==> src/rtl/systolic_mac_array.sv <==
// ---------------------------------------------------------------------------
// systolic_mac_array
//   Output-stationary ARRAY_SIZE x ARRAY_SIZE signed multiply-accumulate
//   array. Each accepted operand beat carries one A element per row and one
//   B element per column; after k_len beats and a pipeline flush the C tile
//   is drained one element per handshake in row-major order.
//
// Ports
//   clk, rst_n  : clock, asynchronous active-low reset
//   start       : one-cycle pulse, begins a tile (only honoured in IDLE)
//   k_len       : beats per tile, sampled on an accepted start
//   in_valid    : operand beat present
//   in_ready    : beat accepted this cycle (COMPUTE state decode)
//   data_in     : slice i = A[i][k]
//   weight_in   : slice j = B[k][j]
//   out_valid   : result element presented
//   out_ready   : consumer accepts result
//   out_data    : C[out_row][out_col], signed ACC_W
//   out_row/col : index of out_data
//   busy        : state != IDLE
//   done        : one-cycle pulse after the last result handshake
// ---------------------------------------------------------------------------
module systolic_mac_array #(
    parameter int ARRAY_SIZE = 2,
    parameter int DATA_W     = 16,
    parameter int ACC_W      = 40
) (
    input  logic                                               clk,
    input  logic                                               rst_n,
    input  logic                                               start,
    input  logic [9:0]                                         k_len,
    input  logic                                               in_valid,
    output logic                                               in_ready,
    input  logic [ARRAY_SIZE*DATA_W-1:0]                       data_in,
    input  logic [ARRAY_SIZE*DATA_W-1:0]                       weight_in,
    output logic                                               out_valid,
    input  logic                                               out_ready,
    output logic signed [ACC_W-1:0]                            out_data,
    output logic [((ARRAY_SIZE > 1) ? $clog2(ARRAY_SIZE) : 1)-1:0] out_row,
    output logic [((ARRAY_SIZE > 1) ? $clog2(ARRAY_SIZE) : 1)-1:0] out_col,
    output logic                                               busy,
    output logic                                               done
);

    localparam int N          = ARRAY_SIZE;
    localparam int IDX_W      = (N > 1) ? $clog2(N) : 1;
    localparam int PROD_W     = 2 * DATA_W;
    localparam int FLUSH_W    = $clog2(2 * N);
    localparam logic [FLUSH_W-1:0] FLUSH_INIT = FLUSH_W'(2 * N - 2);
    localparam logic [IDX_W-1:0]   LAST_IDX   = IDX_W'(N - 1);

    typedef enum logic [1:0] {
        S_IDLE,
        S_COMPUTE,
        S_FLUSH,
        S_DRAIN
    } state_t;

    state_t               r_state;
    logic [9:0]           r_beat_cnt;
    logic [9:0]           r_beat_max;
    logic [FLUSH_W-1:0]   r_flush_cnt;
    logic                 r_out_valid;
    logic signed [ACC_W-1:0] r_out_data;
    logic [IDX_W-1:0]     r_out_row;
    logic [IDX_W-1:0]     r_out_col;
    logic                 r_done;

    logic                 w_clr;
    logic                 w_inj;
    logic [IDX_W-1:0]     w_nrow;
    logic [IDX_W-1:0]     w_ncol;

    // Skewed edge inputs into the array
    logic signed [DATA_W-1:0] w_row_d [N];
    logic                     w_row_t [N];
    logic signed [DATA_W-1:0] w_col_w [N];
    logic                     w_col_t [N];

    // PE registers
    logic signed [DATA_W-1:0] r_a  [N][N];
    logic signed [DATA_W-1:0] r_b  [N][N];
    logic                     r_at [N][N];
    logic                     r_bt [N][N];
    logic signed [ACC_W-1:0]  r_acc[N][N];

    // PE inputs: left neighbour / top neighbour or array edge
    logic signed [DATA_W-1:0] w_a_in  [N][N];
    logic signed [DATA_W-1:0] w_b_in  [N][N];
    logic                     w_at_in [N][N];
    logic                     w_bt_in [N][N];
    logic signed [PROD_W-1:0] w_prod  [N][N];

    assign w_clr     = (r_state == S_IDLE) && start;
    assign w_inj     = in_valid && (r_state == S_COMPUTE);
    assign in_ready  = (r_state == S_COMPUTE);
    assign busy      = (r_state != S_IDLE);
    assign out_valid = r_out_valid;
    assign out_data  = r_out_data;
    assign out_row   = r_out_row;
    assign out_col   = r_out_col;
    assign done      = r_done;

    // Row i data sees i skew stages, column j weight sees j stages, so the
    // operands of one beat meet at PE(i,j) i+j cycles after injection.
    for (genvar gi = 0; gi < N; gi++) begin : g_skew
        if (gi == 0) begin : g_direct
            assign w_row_d[gi] = data_in[gi*DATA_W +: DATA_W];
            assign w_row_t[gi] = w_inj;
            assign w_col_w[gi] = weight_in[gi*DATA_W +: DATA_W];
            assign w_col_t[gi] = w_inj;
        end else begin : g_delay
            logic signed [DATA_W-1:0] r_sk_d [gi];
            logic signed [DATA_W-1:0] r_sk_w [gi];
            logic                     r_sk_dt[gi];
            logic                     r_sk_wt[gi];

            always_ff @(posedge clk or negedge rst_n) begin
                if (!rst_n) begin
                    for (int unsigned s = 0; s < gi; s++) begin
                        r_sk_d[s]  <= '0;
                        r_sk_w[s]  <= '0;
                        r_sk_dt[s] <= 1'b0;
                        r_sk_wt[s] <= 1'b0;
                    end
                end else begin
                    r_sk_d[0]  <= data_in[gi*DATA_W +: DATA_W];
                    r_sk_w[0]  <= weight_in[gi*DATA_W +: DATA_W];
                    r_sk_dt[0] <= w_inj && !w_clr;
                    r_sk_wt[0] <= w_inj && !w_clr;
                    for (int unsigned s = 1; s < gi; s++) begin
                        r_sk_d[s]  <= r_sk_d[s-1];
                        r_sk_w[s]  <= r_sk_w[s-1];
                        r_sk_dt[s] <= r_sk_dt[s-1] && !w_clr;
                        r_sk_wt[s] <= r_sk_wt[s-1] && !w_clr;
                    end
                end
            end

            assign w_row_d[gi] = r_sk_d[gi-1];
            assign w_row_t[gi] = r_sk_dt[gi-1];
            assign w_col_w[gi] = r_sk_w[gi-1];
            assign w_col_t[gi] = r_sk_wt[gi-1];
        end
    end

    for (genvar gi = 0; gi < N; gi++) begin : g_pe_row
        for (genvar gj = 0; gj < N; gj++) begin : g_pe_col
            if (gj == 0) begin : g_a_edge
                assign w_a_in[gi][gj]  = w_row_d[gi];
                assign w_at_in[gi][gj] = w_row_t[gi];
            end else begin : g_a_link
                assign w_a_in[gi][gj]  = r_a[gi][gj-1];
                assign w_at_in[gi][gj] = r_at[gi][gj-1];
            end
            if (gi == 0) begin : g_b_edge
                assign w_b_in[gi][gj]  = w_col_w[gj];
                assign w_bt_in[gi][gj] = w_col_t[gj];
            end else begin : g_b_link
                assign w_b_in[gi][gj]  = r_b[gi-1][gj];
                assign w_bt_in[gi][gj] = r_bt[gi-1][gj];
            end
        end
    end

    always_comb begin
        for (int unsigned i = 0; i < N; i++) begin
            for (int unsigned j = 0; j < N; j++) begin
                w_prod[i][j] = PROD_W'(r_a[i][j]) * PROD_W'(r_b[i][j]);
            end
        end
    end

    always_ff @(posedge clk or negedge rst_n) begin
        if (!rst_n) begin
            for (int unsigned i = 0; i < N; i++) begin
                for (int unsigned j = 0; j < N; j++) begin
                    r_a[i][j]   <= '0;
                    r_b[i][j]   <= '0;
                    r_at[i][j]  <= 1'b0;
                    r_bt[i][j]  <= 1'b0;
                    r_acc[i][j] <= '0;
                end
            end
        end else begin
            for (int unsigned i = 0; i < N; i++) begin
                for (int unsigned j = 0; j < N; j++) begin
                    r_a[i][j] <= w_a_in[i][j];
                    r_b[i][j] <= w_b_in[i][j];
                    if (w_clr) begin
                        r_at[i][j]  <= 1'b0;
                        r_bt[i][j]  <= 1'b0;
                        r_acc[i][j] <= '0;
                    end else begin
                        r_at[i][j] <= w_at_in[i][j];
                        r_bt[i][j] <= w_bt_in[i][j];
                        if (r_at[i][j] && r_bt[i][j]) begin
                            r_acc[i][j] <= r_acc[i][j] + ACC_W'(w_prod[i][j]);
                        end
                    end
                end
            end
        end
    end

    // Next drain position in row-major order
    always_comb begin
        w_nrow = r_out_row;
        w_ncol = r_out_col + 1'b1;
        if (r_out_col == LAST_IDX) begin
            w_ncol = '0;
            w_nrow = r_out_row + 1'b1;
        end
    end

    always_ff @(posedge clk or negedge rst_n) begin
        if (!rst_n) begin
            r_state     <= S_IDLE;
            r_beat_cnt  <= '0;
            r_beat_max  <= '0;
            r_flush_cnt <= '0;
            r_out_valid <= 1'b0;
            r_out_data  <= '0;
            r_out_row   <= '0;
            r_out_col   <= '0;
            r_done      <= 1'b0;
        end else begin
            r_done <= 1'b0;
            case (r_state)
                S_IDLE: begin
                    if (start) begin
                        r_beat_max <= k_len;
                        r_beat_cnt <= '0;
                        if (k_len == 10'd0) begin
                            // Accumulators clear on this same edge, so present zero.
                            r_state     <= S_DRAIN;
                            r_out_valid <= 1'b1;
                            r_out_data  <= '0;
                            r_out_row   <= '0;
                            r_out_col   <= '0;
                        end else begin
                            r_state <= S_COMPUTE;
                        end
                    end
                end
                S_COMPUTE: begin
                    if (in_valid) begin
                        r_beat_cnt <= r_beat_cnt + 10'd1;
                        if (r_beat_cnt == r_beat_max - 10'd1) begin
                            r_state     <= S_FLUSH;
                            r_flush_cnt <= FLUSH_INIT;
                        end
                    end
                end
                S_FLUSH: begin
                    if (r_flush_cnt == '0) begin
                        r_state     <= S_DRAIN;
                        r_out_valid <= 1'b1;
                        r_out_data  <= r_acc[0][0];
                        r_out_row   <= '0;
                        r_out_col   <= '0;
                    end else begin
                        r_flush_cnt <= r_flush_cnt - 1'b1;
                    end
                end
                S_DRAIN: begin
                    if (out_ready) begin
                        if (r_out_row == LAST_IDX && r_out_col == LAST_IDX) begin
                            r_out_valid <= 1'b0;
                            r_done      <= 1'b1;
                            r_state     <= S_IDLE;
                        end else begin
                            r_out_row  <= w_nrow;
                            r_out_col  <= w_ncol;
                            r_out_data <= r_acc[w_nrow][w_ncol];
                        end
                    end
                end
                default: r_state <= S_IDLE;
            endcase
        end
    end

endmodule
==> config.mk <==
export PLATFORM = ihp-sg13g2
export DESIGN_NAME = systolic_mac_array
export DESIGN_NICKNAME = d
export VERILOG_FILES = /design/src/rtl/systolic_mac_array.sv
export SDC_FILE = /design/constraint.sdc
export NUM_CORES = 2
export LEC_CHECK = 0
export BUFFER_PORTS_ARGS = -buffer_cell sg13g2_buf_2
export CORE_ASPECT_RATIO = 1.5
export CORE_MARGIN = 18
export CORE_UTILIZATION = 60
export CTS_CLUSTER_SIZE = 5
export DETAILED_ROUTE_END_ITERATION = 10
export PLACE_DENSITY = 0.78
export RECOVER_POWER = 25
export SYNTH_ARGS = -nofsm -noshare
export SYNTH_HDL_FRONTEND = slang
export SYNTH_SLANG_ARGS = --single-unit
==> constraint.sdc <==
create_clock -name clk -period 4.6 [get_ports clk]
set_clock_uncertainty 0.05 [all_clocks]
set_input_delay 0.92 -clock clk [delete_from_list [all_inputs] [get_ports clk]]
set_output_delay 0.92 -clock clk [all_outputs]
set_load 0.02 [all_outputs]
==> flow_summary.toml <==
[global_routing]
grt_antenna_before_repair = 1
grt_overflow = 0
grt_max_degree = 17
grt_pass1_vias = 98100
grt_pass1_wl_mm = 670
grtUsageTotal_pct = 18.2

[placement]
gp_congestion = 0.592
hpwl_mm = 355
port_buffers = 124
dpl-instance-area_um2 = 176000

[drt]
wl_per_cell_um = 25.7
vias = 113000
dr.pass1.iters = 6
wl_metal4_mm = 96.8
postRouteAntennaNets = 0
routed_wl_mm = 448
routedLengthmetal2_mm = 206
first_iter_violations = 11600
remaining_drc_errors = 0
vias_per_cell = 6.49
wl_metal3_mm = 144

[cts]
htree_levels = 4
clk_pin_slew_worst_paths_ns = 0.03
clockBufferDepth = 3
cts_hold_buf = 0
clock_latency_ns = 0.38
cts_made_buffers = 96
cts-root-buf = "buf_16"
cts_sinks = 391
cts_tree = "done"

[floorplan]
rows = 165
ioPinCount = 125
die_area_um2 = 301000
initial_core_util_pct = 60.4
die_width_um = 454
core_um2 = 260000
die_h_um = 663
taps = 0

[hold_path]
min_path_type = "flip-flop to flip-flop"

[setup_path]
cp.buffers_inverters = 28
start_kind = "flip-flop"
cpMaxStageDelayCell = "buf_1"
path_max_fanout = 8
crit_required_ns = 4.81
cpPeakStageDelay_ns = 0.25
arrival_ns = 5.88
path_common_cell = "buf_1"
critPathKind = "flip-flop to flip-flop"
endpoint_kind = "flip-flop"
critical-path-top-delay-family = "buffers and inverters"

[cells_and_area]
drive_gt1_share_pct = 7.68
final_cell_mix = "buf_1, xnor2_1, nand2_1"
nets = 17500
final_area_um2 = 186000
final_common_cell = "buf_1"
diodes = 0
area_growth_pct = 18.5
num-fill-cells = 12200

[timing]
drv_fanout = 1
setup_viol = 44
grt_setup_unrepaired = "true"
max_freq_mhz = 176
slew_violations = 0
worst_pin_slew_ns = 0.546
hold_viol_final = 0
fin_ws_ns = -1.07
period_share_pct = 123
whs_ns = 0.138
layout_min_cycle_time_ns = 5.67
slew_headroom_pct = 78.2

[outcome]
status = "finished, violations left"
violations = "fanout limit, setup timing"

[synthesis]
ys_warn_count = 1
netlist_instances = 14000
yosysUniqueCellTypes = 43
synth.net_count = 14000
synth_area_um2 = 157000
ys_seq_elements = 391
seq_area_frac_synth_pct = 12.2
synth-main-ff-cell = "dfrbpq_1"
postSynthAreaPerCell_um2 = 11.3

[run]
maxCapViolCount = 0
-- metal layers --
layer   global-route usage, %  share of wire, %
Metal3                   20.6                32
Metal5                      0              0.20
Metal2                   47.6                46
Metal4                   8.02                22
-- worst paths after layout --
kind | cells after the start | end | slack [ns] | start
worst max-delay path | 50 | r_acc[146] | -1.07 | r_a[49]
worst max register to register | 50 | r_acc[146] | -1.07 | r_a[49]
max in group asynchronous | 5 | r_a[25] | 2.18 | rst_n
min in group asynchronous | 1 | g_skew[1].g_delay.r_sk_w[9] | 0.92 | rst_n
worst min-delay path | 0 | r_b[47] | 0.14 | g_skew[1].g_delay.r_sk_w[15]
worst min register to register | 0 | r_b[47] | 0.14 | g_skew[1].g_delay.r_sk_w[15]
-- kinds of logic after synthesis --
family                    synth area share [%]
xor gates and xnor gates                  23.7
AOI/OAI and AO/OA                         21.5
buffers and inverters                     13.8
muxes                                     1.00
and+or+nand+nor                           27.8
DFF                                       12.2
-- Yosys cell counts, types with 64 or more instances --
cell type,instances,area [um2]
a21o_1,315,4000
a21oi_1,970,8800
dfrbpq_1,391,19200
buf_1,1172,8510
nand4_1,212,2310
and3_1,64,813
o21ai_1,1428,13000
nand3_1,269,2440
nor2b_1,254,2300
nor2_1,1264,9170
a22oi_1,414,4490
xor2_1,593,8610
a221oi_1,220,3190
buf_8,203,4790
mux2_1,87,1580
or2_1,292,2650
xnor2_1,1974,28700
nand2b_1,298,2700
inv_1,398,2170
nor3_1,169,1530
buf_2,254,2300
buf_4,167,2420
and2_1,337,3060
nand2_1,1926,14000
-- per-stage QoR --
| step | worst slack (ns) | util (%) | cells | setup TNS, ns |
|---|---|---|---|---|
| 5_1_grt | -1.37 | 71.6 | 17400 | -44.09 |
| 6_report | -1.07 | 71.6 | 17400 | -27.53 |
| 2_1_floorplan | -0.174 | - | 14000 | -0.298 |
| 3_3_place_gp | -0.694 | 67.5 | 16800 | -10.28 |
| 3_5_place_dp | -0.993 | 67.5 | 16800 | -20.24 |
| 4_1_cts | -0.667 | 71.2 | 17400 | -18.12 |
-- repair_timing --
item	CTS	global route
resized for setup	281	213
pin swaps	426	392
setup endpoints to repair	41	60
setup buffers	509	195
-- state kept, by name, summed over array words and instances (netlist names) --
name / count
done: 1
out_data: 40
r_bt: 2
r_acc: 160
r_state: 2
g_skew.g_delay.r_sk_wt: 1
out_col: 1
out_row: 1
r_flush_cnt: 2
out_valid: 1
g_skew.g_delay.r_sk_w: 16
r_beat_max: 10
g_skew.g_delay.r_sk_d: 16
r_b: 64
r_a: 64
r_beat_cnt: 10
-- worst reg2reg max path, delay by kind of cell, from the launching register on --
kind	cells	stage delay [ns]
simple gates	11	1.23
buf+inv	28	2.66
xor+xnor	1	0.11
flops	1	0.17
compound gates	10	1.35
-- layout make-up --
class | instances | area (um2) | share of cell area (%)
multi-input cells | 11300 | 118000 | 63.0
repair buffers | 5193 | 43100 | 23.1
flip-flops and latches | 391 | 19200 | 10.3
clock buffers | 102 | 4450 | 2.39
inverters | 402 | 2200 | 1.18
clock inverters | 1 | 5.44 | 0.00292
Power is not shown: default switching activity piles up to over one toggle a cycle in this logic, so the estimate is an artifact.
